<file path="config.mk">
export PLATFORM = ihp-sg13g2
export DESIGN_NAME = sysid_check_master
export DESIGN_NICKNAME = d
export VERILOG_FILES = /design/src/rtl/sysid_check_master.sv
export SDC_FILE = /design/constraint.sdc
export NUM_CORES = 1
export LEC_CHECK = 0
export BUFFER_PORTS_ARGS = -buffer_cell sg13g2_buf_2
export CORE_MARGIN = 18
export CORE_UTILIZATION = 55
export CTS_BUF_LIST = sg13g2_buf_8
export DETAILED_ROUTE_END_ITERATION = 6
export GPL_TIMING_DRIVEN = 0
export PLACE_DENSITY = 0.95
export SLEW_MARGIN = 20
export SYNTH_ARGS = -nofsm -noshare
export SYNTH_HDL_FRONTEND = slang
export SYNTH_SLANG_ARGS = --single-unit
</file>
<file path="constraint.sdc">
create_clock -name clock -period 1.1 [get_ports clock]
set_input_delay 0.055 -clock clock [delete_from_list [all_inputs] [get_ports clock]]
set_output_delay 0.055 -clock clock [all_outputs]
set_load 0.02 [all_outputs]
</file>
<file path="src/rtl/sysid_check_master.sv">
// sysid_check_master: reads the sysid ID and timestamp words over Avalon-MM and checks them.
// Optional read timeout is compiled in when SYSID_CHECK_TIMEOUT_EN is defined.
module sysid_check_master #(
   parameter logic [31:0] EXPECTED_ID        = 32'd0,
   parameter logic [31:0] EXPECTED_TIMESTAMP = 32'd1537628501,
   parameter int unsigned TIMEOUT_CYCLES     = 255
) (
   input  logic        clock,
   input  logic        reset,
   input  logic        start,
   output logic        avm_address,
   output logic        avm_read,
   input  logic [31:0] avm_readdata,
   input  logic        avm_waitrequest,
   output logic        busy,
   output logic        done,
   output logic        pass,
   output logic [1:0]  error_code,
   output logic [31:0] id_value,
   output logic [31:0] timestamp_value
);

   typedef enum logic [2:0] {
      IDLE,
      RD_ID,
      RD_TS,
      COMPARE,
      FINISH
   } state_t;

   state_t r_state;

   logic       w_rd_done;
   logic       w_timeout;
   logic [1:0] w_err;

   assign w_rd_done = avm_read & ~avm_waitrequest;

   assign w_err = (id_value != EXPECTED_ID)               ? 2'd1 :
                  (timestamp_value != EXPECTED_TIMESTAMP) ? 2'd2 :
                                                            2'd0;

`ifdef SYSID_CHECK_TIMEOUT_EN
   logic [15:0] r_to_cnt;

   // Counts consecutive stalled read cycles; any non-stalled cycle restarts it.
   always_ff @(posedge clock) begin
      if (reset || !avm_read || !avm_waitrequest)
         r_to_cnt <= 16'd0;
      else
         r_to_cnt <= r_to_cnt + 16'd1;
   end

   assign w_timeout = avm_read & avm_waitrequest &
                      (r_to_cnt == 16'(TIMEOUT_CYCLES - 1));
`else
   // Without the timeout a stalled read waits forever; a zero budget is illegal.
   assign w_timeout = (TIMEOUT_CYCLES == 0);
`endif

   always_ff @(posedge clock) begin
      if (reset) begin
         r_state         <= IDLE;
         avm_read        <= 1'b0;
         avm_address     <= 1'b0;
         busy            <= 1'b0;
         done            <= 1'b0;
         pass            <= 1'b0;
         error_code      <= 2'd0;
         id_value        <= 32'd0;
         timestamp_value <= 32'd0;
      end else begin
         unique case (r_state)
            IDLE, FINISH: begin
               if (start) begin
                  r_state     <= RD_ID;
                  avm_read    <= 1'b1;
                  avm_address <= 1'b0;
                  busy        <= 1'b1;
                  done        <= 1'b0;
                  pass        <= 1'b0;
                  error_code  <= 2'd0;
               end
            end
            RD_ID, RD_TS: begin
               if (w_timeout) begin
                  r_state     <= FINISH;
                  avm_read    <= 1'b0;
                  avm_address <= 1'b0;
                  busy        <= 1'b0;
                  done        <= 1'b1;
                  pass        <= 1'b0;
                  error_code  <= 2'd3;
               end else if (w_rd_done) begin
                  if (r_state == RD_ID) begin
                     id_value    <= avm_readdata;
                     avm_address <= 1'b1;
                     r_state     <= RD_TS;
                  end else begin
                     timestamp_value <= avm_readdata;
                     avm_read        <= 1'b0;
                     avm_address     <= 1'b0;
                     r_state         <= COMPARE;
                  end
               end
            end
            COMPARE: begin
               r_state    <= FINISH;
               error_code <= w_err;
               pass       <= (w_err == 2'd0);
               busy       <= 1'b0;
               done       <= 1'b1;
            end
            default: r_state <= IDLE;
         endcase
      end
   end

endmodule

</file>
<file path="ihp-sg13g2_excerpts/config.mk">
# Excerpt of ihp-sg13g2/config.mk
# A value set with ?= is a default, which the design's own settings replace.
export DONT_USE_CELLS += \
sg13g2_lgcp_1 \
sg13g2_sighold \
sg13g2_slgcp_1 \
sg13g2_dfrbp_2
export IO_PLACER_V ?= Metal2
export IO_PLACER_H ?= Metal3
export MIN_ROUTING_LAYER    ?= Metal2
export MAX_ROUTING_LAYER    ?= Metal5
</file>
<file path="ihp-sg13g2_excerpts/tech.lef">
# Excerpt of ihp-sg13g2/lef/sg13g2_tech.lef
LAYER Metal2
  TYPE ROUTING ;
  DIRECTION VERTICAL ;
  PITCH 0.48 ;
  WIDTH 0.20 ;
END Metal2
LAYER Metal3
  TYPE ROUTING ;
  DIRECTION HORIZONTAL ;
  PITCH 0.42 ;
  WIDTH 0.20 ;
END Metal3
LAYER Metal4
  TYPE ROUTING ;
  DIRECTION VERTICAL ;
  PITCH 0.48 ;
  WIDTH 0.20 ;
END Metal4
LAYER Metal5
  TYPE ROUTING ;
  DIRECTION HORIZONTAL ;
  PITCH 0.42 ;
  WIDTH 0.20 ;
END Metal5
# Excerpt of ihp-sg13g2/lef/sg13g2_stdcell.lef
SITE CoreSite
  CLASS CORE ;
  SIZE 0.48 BY 3.78 ;
END CoreSite
</file>
<file path="ihp-sg13g2_excerpts/setRC.tcl">
# Excerpt of ihp-sg13g2/setRC.tcl
# Resistance in kohm and capacitance in pF, per um of wire. Final timing uses extracted values instead.
set_layer_rc -layer Metal2 -resistance 2.53519E-03 -capacitance 1.69121E-04
set_layer_rc -layer Metal3 -resistance 1.54329E-03 -capacitance 1.82832E-04
set_layer_rc -layer Metal4 -resistance 6.31424E-04 -capacitance 1.66454E-04
set_layer_rc -layer Metal5 -resistance 6.84051E-04 -capacitance 8.57431E-05
set_wire_rc -signal -resistance 2.07259E-03 -capacitance 1.73072E-04
set_wire_rc -clock -resistance 2.48603E-03 -capacitance 1.44812E-04
</file>
<file path="ihp-sg13g2_excerpts/cells.lib">
/* Excerpt of the cell library that the flow read, with its values unchanged. It holds, for a
   selection of cell families, the type with the most instances after synthesis of the first run. It
   also covers part of the worst setup path after layout of the first run. Delay tables are given
   for some arcs of that path, cut to the rows and columns near its slews and loads. Other cells,
   attributes and tables are omitted. */
/* ihp-sg13g2/lib/sg13g2_stdcell_typ_1p20V_25C.lib */
library (sg13g2_stdcell_typ_1p20V_25C) {
  delay_model : table_lookup;
  capacitive_load_unit (1,pf);
  leakage_power_unit : "1pW";
  time_unit : "1ns";
  voltage_unit : "1V";
  input_threshold_pct_fall : 50;
  input_threshold_pct_rise : 50;
  nom_temperature : 25;
  nom_voltage : 1.2;
  output_threshold_pct_fall : 50;
  output_threshold_pct_rise : 50;
  slew_lower_threshold_pct_fall : 20;
  slew_lower_threshold_pct_rise : 20;
  slew_upper_threshold_pct_fall : 80;
  slew_upper_threshold_pct_rise : 80;
  operating_conditions (sg13g2_stdcell_typ_1p20V_25C) {
    process : 1;
    temperature : 25;
    voltage : 1.2;
  }
  lu_table_template (TIMING_DELAY_7x7ds1) {
    variable_1 : input_net_transition;
    variable_2 : total_output_net_capacitance;
  }
  cell (sg13g2_a21oi_2) {
    area : 14.5152;
    cell_leakage_power : 228.946;
    pin (Y) {
      direction : "output";
      function : "!((A1*A2)+B1)";
      timing () {
        related_pin : "A2";
        timing_sense : negative_unate;
        timing_type : combinational;
        cell_fall (TIMING_DELAY_7x7ds1) {
          index_1 ("0.0186, 0.0966");
          index_2 ("0.001, 0.0468");
          values ( \
            "0.0407251, 0.137925", \
            "0.0687005, 0.175312" \
          );
        }
      }
    }
    pin (A1) {
      direction : "input";
      capacitance : 0.00581304;
      rise_capacitance : 0.00575811;
      fall_capacitance : 0.00586796;
    }
    pin (A2) {
      direction : "input";
      capacitance : 0.00608028;
      rise_capacitance : 0.00617136;
      fall_capacitance : 0.0059892;
    }
    pin (B1) {
      direction : "input";
      capacitance : 0.00564011;
      rise_capacitance : 0.00578165;
      fall_capacitance : 0.00549856;
    }
  }
  cell (sg13g2_buf_1) {
    area : 7.2576;
    pin (X) {
      direction : "output";
      function : "A";
      timing () {
        related_pin : "A";
        timing_sense : positive_unate;
        timing_type : combinational;
        cell_rise (TIMING_DELAY_7x7ds1) {
          index_1 ("0.0186, 0.0966, 0.174");
          index_2 ("0.001, 0.0234");
          values ( \
            "0.0497009, 0.115315", \
            "0.0829743, 0.149228", \
            "0.103788, 0.170779" \
          );
        }
      }
    }
    pin (A) {
      direction : "input";
      capacitance : 0.00226339;
      rise_capacitance : 0.00229273;
      fall_capacitance : 0.00223405;
    }
  }
  cell (sg13g2_buf_2) {
    area : 9.072;
    pin (X) {
      direction : "output";
      function : "A";
      timing () {
        related_pin : "A";
        timing_sense : positive_unate;
        timing_type : combinational;
        cell_fall (TIMING_DELAY_7x7ds1) {
          index_1 ("0.0186, 0.0966");
          index_2 ("0.001, 0.0468, 0.078");
          values ( \
            "0.0610477, 0.122568, 0.157706", \
            "0.0973287, 0.160149, 0.195372" \
          );
        }
      }
    }
    pin (A) {
      direction : "input";
      capacitance : 0.00261926;
      rise_capacitance : 0.002663;
      fall_capacitance : 0.00257552;
    }
  }
  cell (sg13g2_buf_4) {
    area : 14.5152;
    pin (X) {
      direction : "output";
      function : "A";
      timing () {
        related_pin : "A";
        timing_sense : positive_unate;
        timing_type : combinational;
        cell_fall (TIMING_DELAY_7x7ds1) {
          index_1 ("0.0186, 0.0966, 0.174, 0.3294");
          index_2 ("0.001, 0.0936");
          values ( \
            "0.0624446, 0.126646", \
            "0.0998451, 0.165055", \
            "0.124525, 0.191821", \
            "0.159644, 0.231784" \
          );
        }
      }
    }
    pin (A) {
      direction : "input";
      capacitance : 0.00370215;
      rise_capacitance : 0.0038592;
      fall_capacitance : 0.00354511;
    }
  }
  cell (sg13g2_dfrbpq_1) {
    area : 48.9888;
    cell_leakage_power : 510.516;
    pin (Q) {
      direction : "output";
      function : "IQ";
    }
    pin (CLK) {
      direction : "input";
      capacitance : 0.00276968;
      rise_capacitance : 0.00296935;
      fall_capacitance : 0.00253673;
    }
    pin (D) {
      direction : "input";
      capacitance : 0.00141962;
      rise_capacitance : 0.00140953;
      fall_capacitance : 0.00142972;
    }
    pin (RESET_B) {
      direction : "input";
      capacitance : 0.00508666;
      rise_capacitance : 0.00509659;
      fall_capacitance : 0.00507838;
    }
    ff (IQ,IQN) {
      clear : "RESET_B'";
      clocked_on : "CLK";
      next_state : "D";
    }
  }
  cell (sg13g2_dfrbpq_2) {
    area : 50.8032;
    pin (Q) {
      direction : "output";
      function : "IQ";
      timing () {
        related_pin : "CLK";
        timing_sense : non_unate;
        timing_type : rising_edge;
        cell_rise (TIMING_DELAY_7x7ds1) {
          index_1 ("0.0186, 0.0966");
          index_2 ("0.001, 0.0468");
          values ( \
            "0.167479, 0.239245", \
            "0.205028, 0.276785" \
          );
        }
      }
    }
    pin (CLK) {
      direction : "input";
      capacitance : 0.00277906;
      rise_capacitance : 0.00297907;
      fall_capacitance : 0.00254571;
    }
    pin (D) {
      direction : "input";
      capacitance : 0.00142328;
      rise_capacitance : 0.00141333;
      fall_capacitance : 0.00143324;
    }
    pin (RESET_B) {
      direction : "input";
      capacitance : 0.00513072;
      rise_capacitance : 0.00514108;
      fall_capacitance : 0.00512209;
    }
    ff (IQ,IQN) {
      clear : "RESET_B'";
      clocked_on : "CLK";
      next_state : "D";
    }
  }
  cell (sg13g2_nand2_1) {
    area : 7.2576;
    cell_leakage_power : 81.2456;
    pin (Y) {
      direction : "output";
      function : "!(A*B)";
      timing () {
        related_pin : "B";
        timing_sense : negative_unate;
        timing_type : combinational;
        cell_rise (TIMING_DELAY_7x7ds1) {
          index_1 ("0.0186, 0.0966");
          index_2 ("0.001, 0.0234");
          values ( \
            "0.0264791, 0.090237", \
            "0.0522366, 0.133473" \
          );
        }
      }
    }
    pin (A) {
      direction : "input";
      capacitance : 0.00288593;
      rise_capacitance : 0.00292764;
      fall_capacitance : 0.00284422;
    }
    pin (B) {
      direction : "input";
      capacitance : 0.00297812;
      rise_capacitance : 0.00309603;
      fall_capacitance : 0.0028602;
    }
  }
  cell (sg13g2_nor2b_2) {
    area : 12.7008;
    pin (Y) {
      direction : "output";
      function : "!(A+!B_N)";
      timing () {
        related_pin : "B_N";
        timing_sense : positive_unate;
        timing_type : combinational;
        cell_rise (TIMING_DELAY_7x7ds1) {
          index_1 ("0.0186, 0.0966, 0.174");
          index_2 ("0.001, 0.0468, 0.078");
          values ( \
            "0.0785573, 0.213982, 0.30378", \
            "0.116584, 0.252127, 0.34221", \
            "0.14183, 0.278166, 0.368214" \
          );
        }
      }
    }
    pin (A) {
      direction : "input";
      capacitance : 0.00567165;
      rise_capacitance : 0.00582798;
      fall_capacitance : 0.00551533;
    }
    pin (B_N) {
      direction : "input";
      capacitance : 0.00268047;
      rise_capacitance : 0.00272502;
      fall_capacitance : 0.00263592;
    }
  }
}
</file>
# After elaboration in Yosys (flattened, before gate mapping)
# Index checks and enable logic that the tools add are counted.
dict set report totals {
  register_bits 74
  inputBits 36
  elab_cells 52
}
dict set report op_classes {
  eq_ne 8
  mux 19
  bitwise_logic 3
  reduce_logical 13
}
# operator count
set ops {}
lappend ops {{$ne 32x31->1 const B} 1}
lappend ops {{$reduce_bool 32->1} 1}
lappend ops {{$pmux 1 s2} 5}
lappend ops {{$pmux 3 s3} 1}
lappend ops {{$reduce_and 3->1} 3}
lappend ops {{$mux 1} 7}
lappend ops {{$eq 3x2->1 const B} 2}
lappend ops {{$mux 2} 3}
lappend ops {{$mux 3} 2}
lappend ops {{$ne 2x2->1 const B} 3}
lappend ops {{$pmux 2 s2} 1}
lappend ops {{$reduce_and 2->1} 2}
lappend ops {{$reduce_and 4->1} 1}
lappend ops {{$reduce_bool 2->1} 2}
lappend ops {{$reduce_or 2->1} 2}
lappend ops {{$eq 3x1->1 const B} 1}
lappend ops {{$eq 3x3->1 const B} 1}
lappend ops {{$logic_not 3->1} 1}
lappend ops {{$logic_not 2->1} 1}
lappend ops {{$not 1->1} 2}
lappend ops {{$and 1x1->1} 1}

# Depth between registers and ports, before layout
# Gate-level depths: netlist of the first run.
dict set report logic_depth {
  ltp_word 5
  mapped_depth 8
}

# Worst setup path after synthesis of the first run
# Ideal clock, no wire load.
dict set report synth_path {
  path_type {flip-flop to flip-flop}
  from {register avm_read}
  to {register id_value[18]}
  setup_time_ps 128
  arrival_ps 839
  required_time_ps 972
  setup_slack_ps 132
  stages_incl_launch_ff 8
  n_path_buf 2
  period_less_slack_ps 968
  path_cell_list {dfrbpq_1 nand2b_2 nor3_2 and2_1 buf_8 buf_16 nand2_2 a21oi_2}
}
dict set report synth_between {
  elab_chain_len 2
}
# element line_no
set synth_rtl {}
lappend synth_rtl {{from (decl)} 12} ;# output logic avm_read,
lappend synth_rtl {{from (signal assigned)} 64} ;# avm_read <= 1'b0;
lappend synth_rtl {{from (signal assigned)} 77} ;# avm_read <= 1'b1;
lappend synth_rtl {{from (signal assigned)} 88} ;# avm_read <= 1'b0;
lappend synth_rtl {{$and 1x1->1} 37} ;# assign w_rd_done = avm_read & ~avm_waitrequest;
lappend synth_rtl {{$reduce_and 3->1 (no source line)} --}
lappend synth_rtl {{to (signal assigned)} 96} ;# id_value <= avm_readdata;
lappend synth_rtl {{to (decl)} 19} ;# output logic [31:0] id_value,
# Every way passes these cells.
# A chain may end at the register's enable or synchronous reset.

# Final worst setup path of the first run
dict set report layout_path {
  from {register avm_read}
  to {register timestamp_value[6]}
}
dict set report layout_between {
  elab_chain_len 2
}
# element line_no
set layout_rtl {}
lappend layout_rtl {{$and 1x1->1} 37}
lappend layout_rtl {{$reduce_and 3->1 (no source line)} --}
lappend layout_rtl {{to (signal assigned)} 100} ;# timestamp_value <= avm_readdata;
lappend layout_rtl {{to (decl)} 20} ;# output logic [31:0] timestamp_value
# Every way passes these cells.

# The excerpt's cells in the synthesized netlist of the first run
# lib_cell count area_um2
set synth_cells_by_type {}
lappend synth_cells_by_type {nand2_1 81 587.9}
lappend synth_cells_by_type {dfrbpq_1 74 3625.2}
lappend synth_cells_by_type {a21oi_2 60 870.9}
lappend synth_cells_by_type {buf_1 8 58.1}
lappend synth_cells_by_type {buf_2 7 63.5}
lappend synth_cells_by_type {{other types (22)} 138 1640.1}
lappend synth_cells_by_type {total 368 6845.6}

# Worst setup path after layout of the first run, arc by arc
# With extracted wires. A load is pins plus wire; the timer also models wire resistance, so a delay can differ from the table's value at that load.
dict set report layout_launch {
  path_type {flip-flop to flip-flop}
  launch_clock_arrival_ns 0.2234
}
# lib_cell pins edge_in_out input_wire_delay_ns input_slew_ns output_load_pF arc_delay_ns
set layout_path_arcs {}
lappend layout_path_arcs {dfrbpq_2 CLK->Q rise->rise 0.0000 0.0274 0.0229 0.2058}
lappend layout_path_arcs {buf_1 A->X rise->rise 0.0005 0.0584 0.0041 0.0758}
lappend layout_path_arcs {nor2b_2 B_N->Y rise->rise 0.0000 0.0277 0.0139 0.1212}
lappend layout_path_arcs {nand3_1 B->Y rise->fall 0.0002 0.0739 0.0090 0.1221}
lappend layout_path_arcs {buf_4 A->X fall->fall 0.0001 0.0983 0.0424 0.1288}
lappend layout_path_arcs {buf_2 A->X fall->fall 0.0015 0.0475 0.0232 0.1043}
lappend layout_path_arcs {buf_4 A->X fall->fall 0.0002 0.0478 0.0498 0.1100}
lappend layout_path_arcs {nand2_1 B->Y fall->rise 0.0006 0.0520 0.0129 0.0751}
lappend layout_path_arcs {a21oi_2 A2->Y rise->fall 0.0003 0.0700 0.0057 0.0697}
dict set report layout_capture {
  arrival_ns 1.2397
  required_time_ns 1.2072
  setup_slack_ns -0.0325
}

==> run_results.csv, run 1 <==
group,metric,value,unit
synthesis,syn_avg_cell_area,18.60,sq um
routing,post-route-drc-count,0,
final_layout,layout.cells.non_filler,643,
clocking,cts_tree,"done",
run_status,status,"finished, violations left",
min_path,min-delay-start,"avm_readdata[29]",
synthesis,yosysUniqueCellTypes,27,
run_status,violations,"max-fanout violations, negative setup slack",
final_layout,areaGrowthSynthToFinish,45.24,%
synthesis,yosys.area.top_type,"dfrbpq_1",
sta,rsz0062_at_grt,"true",
worst_setup_path,r2r_setup_slack,-0.03,ns
placed_design,port_buffers,106,
global_route,grt_pass1_wl,24360,microns
worst_setup_path,path_max_fanout,8,
clocking,worstSkewPairLatency,0.23,ns
floorplan,taps,0,
worst_setup_path,path_class,"register to register",
power_and_ir_drop,ir_drop,0.01287,V
final_layout,multi_input_area,2863,sq um
routing,drtIter0Drc,335,
global_route,grt_overflow,0,
worst_setup_path,path_cells,"buf_1 > nor2b_2 > nand3_1 > buf_4 > buf_2 > buf_4 > nand2_1 > a21oi_2",
clocking,clkSinkCount,74,
worst_setup_path,required,1.21,ns
power_and_ir_drop,power_leakage,241.5,nW
routing,vias,3647,
clocking,cts_buffers,17,
global_route,grt_pass1_vias,3377,
floorplan,start_util,56.32,%
final_layout,final_util,81.80,%
worst_setup_path,critPathArrivalTime,1.24,ns
final_layout,drive_above_1_share,46.35,%
synthesis,ys.flop_type,"dfrbpq_1",
power_and_ir_drop,power,6.052,mW
floorplan,fp-row-count,29,
worst_setup_path,critical_path.max_stage_delay,0.21,ns
floorplan,die_h,147.6,microns
sta,drv_fanout,1,
floorplan,pin_count,107,
job,cap_viol_max_count,0,
placed_design,pre_cts_slack,-0.4988,ns
routing,routed_via_density,5.672,
routing,wl_per_cell,28.19,microns
synthesis,ys_warn_count,1,
synthesis,yosys-top-cells-area,"dfrbpq_1 (53%), a21oi_2 (13%), nand2_1 (8.6%)",
global_route,grtUsagemetal2,28.79,%
worst_setup_path,r2r-start,"avm_read",
global_route,grt.metal3_usage,14.08,%
final_layout,nets,675,
clocking,clk_pin_slew,0.03,ns
worst_setup_path,endpoint_kind,"register",
worst_setup_path,worstReg2RegEnd,"timestamp_value[6]",
routing,first_pass_iters,4,
synthesis,synthTopCellsByCount,"nand2_1 (81), dfrbpq_1 (74), a21oi_2 (60)",
min_path,holdPathEnd,"id_value[29]",
placed_design,routabilityCongestion,0.5408,
synthesis,netlist_area,6846,sq um
global_route,grt_max_degree,17,
global_route,use_metal4,0.06403,%
final_layout,antennaDiodeCount,0,
clocking,htree_num_levels,4,
sta,fin_worst_skew,0.006933,ns
sta,finalCritPeriodShare,103.0,%
sta,setup_ws,-0.03253,ns
synthesis,synth_top_area_share,52.96,%
power_and_ir_drop,power.density,608.7,nW/um^2
synthesis,ys_seq_area_share,52.96,%
sta,finalCriticalPeriod,1.133,ns
sta,hold_viol,0,
min_path,whs_path_depth,3,
synthesis,postSynthCellCount,368,
sta,relSlewSlack,89.02,%
worst_setup_path,cp-start-kind,"register",
floorplan,die_x,147.6,microns
floorplan,placeableCoreArea,12150,sq um
routing,ant_nets,0,
final_layout,fill_cells,386,
placed_design,place_hpwl,12390,microns
routing,drt_wl_total,18130,microns
sta,setup_viol,11,
min_path,hp-class,"primary input to register",
placed_design,placed_cells,568,
synthesis,yosys_register_bits,74,
clocking,clock-root-buffer,"buf_8",
global_route,antenna_found_initial,0,
worst_setup_path,slowest_stage,"dfrbpq_2",
sta,finalMaxSlewViolations,0,
sta,tightest_slew,0.2753,ns
floorplan,dieArea,21780,sq um
clocking,clock_path_buffers,2,
worst_setup_path,worst_r2r_path_depth,8,
worst_setup_path,cpMostUsedCell,"buf_4",
global_route,grt_use_total,10.27,%
sta,fin_hold_ws,0.009921,ns
synthesis,synth.most_common_cell,"nand2_1",
global_route,grt-busiest-layer,"Metal2",
sta,fmax,883.0,MHz
final_layout,regArea,3636,sq um
==> kinds of logic (layout without fill, tap and decap cells) <==
kind of cell | after synthesis | count (layout) | synth area share (%)
AO/OA/AOI/OAI | 75 | 75 | 14.84
buffers and inverters | 28 | 230 | 6.388
flip-flops | 74 | 74 | 52.96
other | 1 | 74 | 0.1060
AND/OR/NAND/NOR | 190 | 190 | 25.71
==> repair_timing <==
item,4_1_cts,5_1_grt
endpoints found under the hold margin,20,7
setup buffers,6,24
gates resized for setup,33,28
gates cloned,0,0
hold buffers,16,7
endpoints found under the setup margin,69,58
pin swaps,8,28
==> flip-flops by register name, summed over array words and instances (netlist names) <==
| name | cells |
|---|---|
| error_code | 2 |
| id_value | 32 |
| r_state | 3 |
| avm_read | 1 |
| busy | 1 |
| timestamp_value | 32 |
| done | 1 |
| pass | 1 |
| avm_address | 1 |
==> metal layers <==
| metal | up-vias | wire (microns) | share of wire (%) |
|---|---|---|---|
| Metal5 | - | 4 | 0.022 |
| Metal4 | 2 | 1148 | 6.3 |
| Metal3 | 191 | 6808 | 38 |
| Metal2 | 1691 | 10160 | 56 |
| Metal1 | 1763 | - | - |
==> worst max-delay path, delay by kind of cell, from the launching register on <==
family | cells | cell delay, ns
buffers and inverters | 4 | 0.42
flip-flops | 1 | 0.21
AND/OR/NAND/NOR | 3 | 0.32
AO/OA/AOI/OAI | 1 | 0.07
==> cells in the final DEF, fill, tap and decap left out, types with 3 or more instances in the layout <==
master	count
nor4_2	10
inv_1	10
buf_1	37
nor3_1	4
o21ai_1	4
buf_16	7
buf_2	113
dfrbpq_2	6
a22oi_1	3
nand2_2	55
nand2b_1	13
nand4_1	4
dfrbpq_1	68
nor2_1	9
a21oi_2	60
nor4_1	4
buf_8	31
tiehi	74
dlygate4sd3_1	23
nand2_1	78
a21oi_1	7
buf_4	8
nor2b_2	3
==> per-stage QoR <==
| stage | setup TNS, ns | instance area, sq um |
|---|---|---|
| floorplan | 0 | 7376 |
| detailed placement | -25.27 | 8490 |
| global placement | 0 | 8337 |
| finish | -0.1645 | 9943 |
| global route | -2.569 | 9943 |
| CTS | 0 | 9393 |
==> worst max-delay path by stage <==
| stage | to | slack, ns | depth (start not counted) | from |
|---|---|---|---|---|
| finish | timestamp_value[6] | -0.03 | 8 | avm_read |
| global route | timestamp_value[6] | -0.09 | 8 | avm_read |
| CTS | pass | 0.0005 | 5 | id_value[15] |
| detailed placement | id_value[25] | -0.50 | 10 | r_state[0] |
| global placement | timestamp_value[9] | 0.007 | 5 | r_state[2] |
| floorplan | id_value[18] | 0.13 | 7 | avm_read |
==> power breakdown <==
group	internal (mW)	total [mW]	switching [mW]
logic	0.210	0.456	0.246
clock network	1.14	1.88	0.742
registers	3.69	3.72	0.0229
total	5.04	6.05	1.01
==> cell type report <==
cell class | count | share of cell area (%)
multi-input combinational | 265 | 28.80
timing repair buffer | 180 | 20.44
inverter | 5 | 0.4015
clock inverter | 6 | 0.3285
clock buffer | 17 | 4.033
sequential | 74 | 36.57
buffer | 22 | 4.033
tie | 74 | 5.401
Power figures use the tool's default switching activity.
==> run 2: changes to the inputs <==
--- a/config.mk
+++ b/config.mk
@@ -6,12 +6,13 @@
 export NUM_CORES = 1
 export LEC_CHECK = 0
 export BUFFER_PORTS_ARGS = -buffer_cell sg13g2_buf_2
+export CELL_PAD_IN_SITES_DETAIL_PLACEMENT = 0
+export CELL_PAD_IN_SITES_GLOBAL_PLACEMENT = 2
 export CORE_MARGIN = 18
-export CORE_UTILIZATION = 55
-export CTS_BUF_LIST = sg13g2_buf_8
+export CORE_UTILIZATION = 36
 export DETAILED_ROUTE_END_ITERATION = 6
 export GPL_TIMING_DRIVEN = 0
-export PLACE_DENSITY = 0.95
+export PLACE_DENSITY = 0.94
 export SLEW_MARGIN = 20
 export SYNTH_ARGS = -nofsm -noshare
 export SYNTH_HDL_FRONTEND = slang
==> run_results.csv, run 2 (same netlist as run 1, synthesis figures left out) <==
group,metric,value,unit
sta,relSlewSlack,87.83,%
routing,drt_wl_total,15990,microns
final_layout,antennaDiodeCount,0,
routing,wl_metal4,250,microns
global_route,grt_overflow,0,
sta,hold_viol,0,
run_status,status,"finished, violations left",
final_layout,fill_cells,1064,
sta,fin_hold_ws,0.05107,ns
worst_setup_path,endpoint_kind,"register",
sta,rsz0062_at_grt,"true",
clocking,clkSinkCount,74,
worst_setup_path,slowest_stage,"dfrbpq_2",
clocking,clock-root-buffer,"buf_4",
routing,post-route-drc-count,0,
sta,finalMaxSlewViolations,0,
routing,wl_per_cell,24.94,microns
power_and_ir_drop,power_leakage,620.8,nW
floorplan,placeableCoreArea,18680,sq um
global_route,grt_max_degree,17,
final_layout,final_area,9843,sq um
routing,routed_via_density,5.011,
sta,fmax,935.2,MHz
worst_setup_path,path_cells,"nor2b_2 > buf_2 > nand4_1 > nor4_2 > inv_1 > o21ai_1",
floorplan,taps,0,
run_status,violations,"max-fanout violations",
floorplan,die_h,173.9,microns
power_and_ir_drop,power,6.009,mW
final_layout,drive_above_1_share,44.46,%
clocking,cts_buffers,17,
sta,tightest_slew,0.3052,ns
worst_setup_path,path_max_fanout,4,
sta,setup_viol,0,
floorplan,start_util,36.65,%
floorplan,pin_count,107,
floorplan,dieArea,30240,sq um
floorplan,die_x,173.9,microns
worst_setup_path,critical_path.max_stage_delay,0.21,ns
final_layout,mostFrequentLayoutCell,"buf_2",
min_path,hp-class,"primary input to register",
clocking,worstSkewPairLatency,0.34,ns
global_route,grt_pass1_vias,3401,
final_layout,nets,673,
sta,finalCritPeriodShare,97.21,%
clocking,clock_path_buffers,2,
worst_setup_path,cp-start-kind,"register",
floorplan,fp-row-count,36,
sta,fin_worst_skew,0.006187,ns
worst_setup_path,critPathArrivalTime,1.28,ns
job,cap_viol_max_count,0,
worst_setup_path,required,1.31,ns
power_and_ir_drop,ir_drop,0.01022,V
clocking,htree_num_levels,4,
global_route,grt_use_total,7.277,%
sta,tns,0,ns
placed_design,place_hpwl,12760,microns
routing,first_pass_iters,4,
routing,ant_nets,0,
placed_design,routabilityCongestion,0.5096,
power_and_ir_drop,power.density,610.4,nW/um^2
routing,vias,3212,
sta,finalCriticalPeriod,1.069,ns
placed_design,port_buffers,106,
final_layout,reg_top3,"id_value (32), timestamp_value (32), r_state (3)",
routing,wl_metal2,9117,microns
routing,drtIter0Drc,134,
worst_setup_path,path_class,"register to register",
routing,metal3WireLength,6617,microns
final_layout,areaGrowthSynthToFinish,43.78,%
sta,drv_fanout,1,
clocking,clk_pin_slew,0.03,ns
global_route,grt_pass1_wl,24350,microns
final_layout,mostFrequentLayoutCells,"buf_2 (118), nand2_1 (81), tiehi (74), dfrbpq_1 (70), a21oi_2 (60)",
global_route,antenna_found_initial,0,
placed_design,dpl_cell_area,8490,sq um
clocking,cts_tree,"done",
==> run 2: cell count changes in the layout (fill, tap and decap cells not counted), sizes merged <==
| cell | change |
|---|---|
| dlygate4sd3 | +11 |
| buf | -13 |
==> run 2: cell type report <==
| cell class | count | area, sq um | share of cell area (%) |
|---|---|---|---|
| Clock buffer | 17 | 391.9 | 3.982 |
| Tie cell | 74 | 537.1 | 5.456 |
| Multi-Input combinational cell | 265 | 2827 | 28.72 |
| Clock inverter | 6 | 32.66 | 0.3318 |
| Timing Repair Buffer | 178 | 2030 | 20.63 |
| Sequential cell | 74 | 3632 | 36.90 |
| Buffer | 22 | 352.0 | 3.576 |
| Inverter | 5 | 39.92 | 0.4055 |
==> run 2: metal layers <==
| metal | global-route usage [%] | up-vias | share of wire [%] |
|---|---|---|---|
| Metal1 | - | 1758 | - |
| Metal2 | 19.41 | 1410 | 57 |
| Metal3 | 10.74 | 44 | 41 |
| Metal4 | 0 | 0 | 1.6 |
| Metal5 | 0 | - | 0 |
==> run 2: path summary, 6_finish.rpt <==
path | startpoint | end | depth (start not counted) | slack, ns
worst max-delay path | r_state[1] | pass | 6 | 0.03
worst max register to register | r_state[1] | pass | 6 | 0.03
worst min register to register | pass | pass | 2 | 0.29
worst min-delay path | reset | id_value[1] | 4 | 0.05
==> run 2: repair_timing <==
action | CTS | global route
hold buffers | 34 | 0
setup buffers | 8 | 9
gates cloned | 0 | 0
hold endpoints to repair | 66 | 0
pin swaps | 8 | 11
resized for setup | 33 | 10
setup endpoints to repair | 67 | 59
==> run 2: through the flow <==
step	setup slack (ns)	utilization, %	instances
2_1_floorplan	0.1323	-	441
3_3_place_gp	-0.1852	44.63	547
3_5_place_dp	-0.4635	45.44	568
4_1_cts	0.0008713	52.03	632
5_1_grt	-0.06856	52.69	641
6_report	0.03071	52.69	641
==> run 2: report_power, final <==
part / switching [mW] / internal (mW)
clock: 0.747 / 1.11
combinational: 0.223 / 0.215
sequential: 0.0222 / 3.69
total: 0.992 / 5.02
==> run 2: critical path: cells and delay by family (launching register included) <==
kind	cells	cell delay (ns)
AO/OA/AOI/OAI	1	0.07
flip-flops	1	0.21
AND/OR/NAND/NOR	3	0.49
buffers and inverters	2	0.17
==> run 3: changes to the inputs <==
--- a/config.mk
+++ b/config.mk
@@ -5,14 +5,15 @@
 export SDC_FILE = /design/constraint.sdc
 export NUM_CORES = 1
 export LEC_CHECK = 0
-export BUFFER_PORTS_ARGS = -buffer_cell sg13g2_buf_2
 export CELL_PAD_IN_SITES_DETAIL_PLACEMENT = 0
 export CELL_PAD_IN_SITES_GLOBAL_PLACEMENT = 2
 export CORE_MARGIN = 18
-export CORE_UTILIZATION = 36
+export CORE_UTILIZATION = 41
+export CTS_CLUSTER_SIZE = 8
 export DETAILED_ROUTE_END_ITERATION = 6
+export DONT_BUFFER_PORTS = 1
 export GPL_TIMING_DRIVEN = 0
-export PLACE_DENSITY = 0.94
+export PLACE_DENSITY = 0.93
 export SLEW_MARGIN = 20
 export SYNTH_ARGS = -nofsm -noshare
 export SYNTH_HDL_FRONTEND = slang
==> run_results.csv, run 3 (same netlist as run 1, synthesis figures left out) <==
group,metric,value,unit
sta,fin_worst_skew,0.005605,ns
run_status,status,"finished, violations left",
final_layout,nets,576,
global_route,antenna_found_initial,0,
sta,hold_viol,0,
clocking,cts_tree,"done",
global_route,grt_use_total,7.865,%
job,cap_viol_max_count,0,
worst_setup_path,r2r_setup_slack,-0.002,ns
routing,metal3WireLength,7004,microns
worst_setup_path,path_cells,"nor4_2 > nand4_1 > buf_1 > buf_1 > nor3_1 > nor3_1",
final_layout,final_util,58.10,%
final_layout,mostFrequentLayoutCell,"tiehi",
sta,tns,-0.002179,ns
worst_setup_path,critPathArrivalTime,1.32,ns
routing,vias,2897,
placed_design,pre_cts_slack,-0.4741,ns
worst_setup_path,critical_path.max_stage_delay,0.24,ns
clocking,clkSinkCount,74,
final_layout,final_area,9322,sq um
floorplan,die_x,165.2,microns
clocking,clock_path_buffers,2,
floorplan,fp-row-count,33,
placed_design,port_buffers,0,
placed_design,dpl_cell_area,7528,sq um
sta,setup_viol,2,
routing,wl_metal2,8553,microns
sta,finalCritPeriodShare,100.2,%
placed_design,place_hpwl,12040,microns
floorplan,die_h,165.2,microns
power_and_ir_drop,power_leakage,490.5,nW
sta,rsz0062_at_grt,"true",
floorplan,pin_count,107,
routing,wl_metal4,196,microns
floorplan,dieArea,27300,sq um
final_layout,reg_top3,"id_value (32), timestamp_value (32), r_state (3)",
routing,drt_wl_total,15750,microns
routing,routed_via_density,5.325,
worst_setup_path,cp-start-kind,"register",
sta,drv_fanout,1,
routing,post-route-drc-count,0,
global_route,grt_overflow,0,
global_route,grt_max_degree,17,
floorplan,placeableCoreArea,16050,sq um
sta,relSlewSlack,88.94,%
run_status,violations,"max-fanout violations, negative setup slack",
final_layout,antennaDiodeCount,0,
routing,drtIter0Drc,119,
worst_setup_path,path_class,"register to register",
floorplan,taps,0,
final_layout,drive_above_1_share,38.97,%
routing,wl_per_cell,28.96,microns
final_layout,mostFrequentLayoutCells,"tiehi (74), nand2_1 (70), nand2_2 (63), a21oi_2 (60), dfrbpq_1 (60)",
clocking,htree_num_levels,4,
sta,finalMaxSlewViolations,0,
sta,tightest_slew,0.2773,ns
floorplan,start_util,42.66,%
power_and_ir_drop,power.density,642.2,nW/um^2
worst_setup_path,path_max_fanout,3,
clocking,clock-root-buffer,"buf_4",
clocking,clk_pin_slew,0.03,ns
worst_setup_path,slowest_stage,"dfrbpq_1",
global_route,grt_pass1_vias,3014,
global_route,grt_pass1_wl,22820,microns
routing,first_pass_iters,4,
sta,setup_ws,-0.001659,ns
routing,ant_nets,0,
worst_setup_path,required,1.32,ns
clocking,worstSkewPairLatency,0.34,ns
placed_design,routabilityCongestion,0.5304,
power_and_ir_drop,power,5.986,mW
sta,fmax,907.7,MHz
worst_setup_path,endpoint_kind,"register",
sta,finalCriticalPeriod,1.102,ns
final_layout,areaGrowthSynthToFinish,36.18,%
final_layout,layout.cells.non_filler,544,
clocking,cts_buffers,17,
min_path,hp-class,"primary input to register",
placed_design,placed_cells,462,
power_and_ir_drop,ir_drop,0.009044,V
sta,fin_hold_ws,0.07629,ns
run 3: cell count changes in the layout (fill, tap and decap cells not counted), sizes merged:
| cell | change |
|---|---|
| dlygate4sd3 | +1 |
| buf | -98 |
run 3: report_power, final:
part,total (mW),internal (mW),switching (mW)
Clock,1.87,1.11,0.755
Combinational,0.384,0.191,0.193
Sequential,3.74,3.69,0.0453
Total,5.99,4.99,0.993
run 3: final timing paths:
check | from | endpoint | depth (start not counted)
hold reg to reg | r_state[2] | r_state[1] | 1
setup / recovery | id_value[1] | error_code[0] | 6
hold / removal | avm_waitrequest | r_state[1] | 5
setup reg to reg | id_value[1] | error_code[0] | 6
run 3: critical path: cells and delay by family (launching register included):
family / cells / cell delay, ns
buffers and inverters: 2 / 0.17
DFF: 1 / 0.24
and+or+nand+nor: 4 / 0.57
run 3: repair_timing:
action,4_1_cts,5_1_grt
hold buffers,30,5
endpoints found under the setup margin,68,64
pin swaps,8,12
setup buffers,10,15
gates resized for setup,51,43
endpoints found under the hold margin,70,10
run 3: per-layer routing:
layer / vias to the layer above / share of wire (%) / global-route usage (%)
Metal5: - / 0 / 0
Metal4: 0 / 1.2 / 0
Metal3: 30 / 44 / 12.68
Metal2: 1308 / 54 / 19.54
Metal1: 1559 / - / -
run 3: cell type report:
cell class              instances  area [sq um]
clock inverters                 6         32.66
tie cells                      74         537.1
repair buffers                 81          1370
inverters                       5         39.92
multi-input cells             265          2894
plain buffers                  22         406.4
flip-flops and latches         74          3651
clock buffers                  17         391.9
fillers                       848          6724
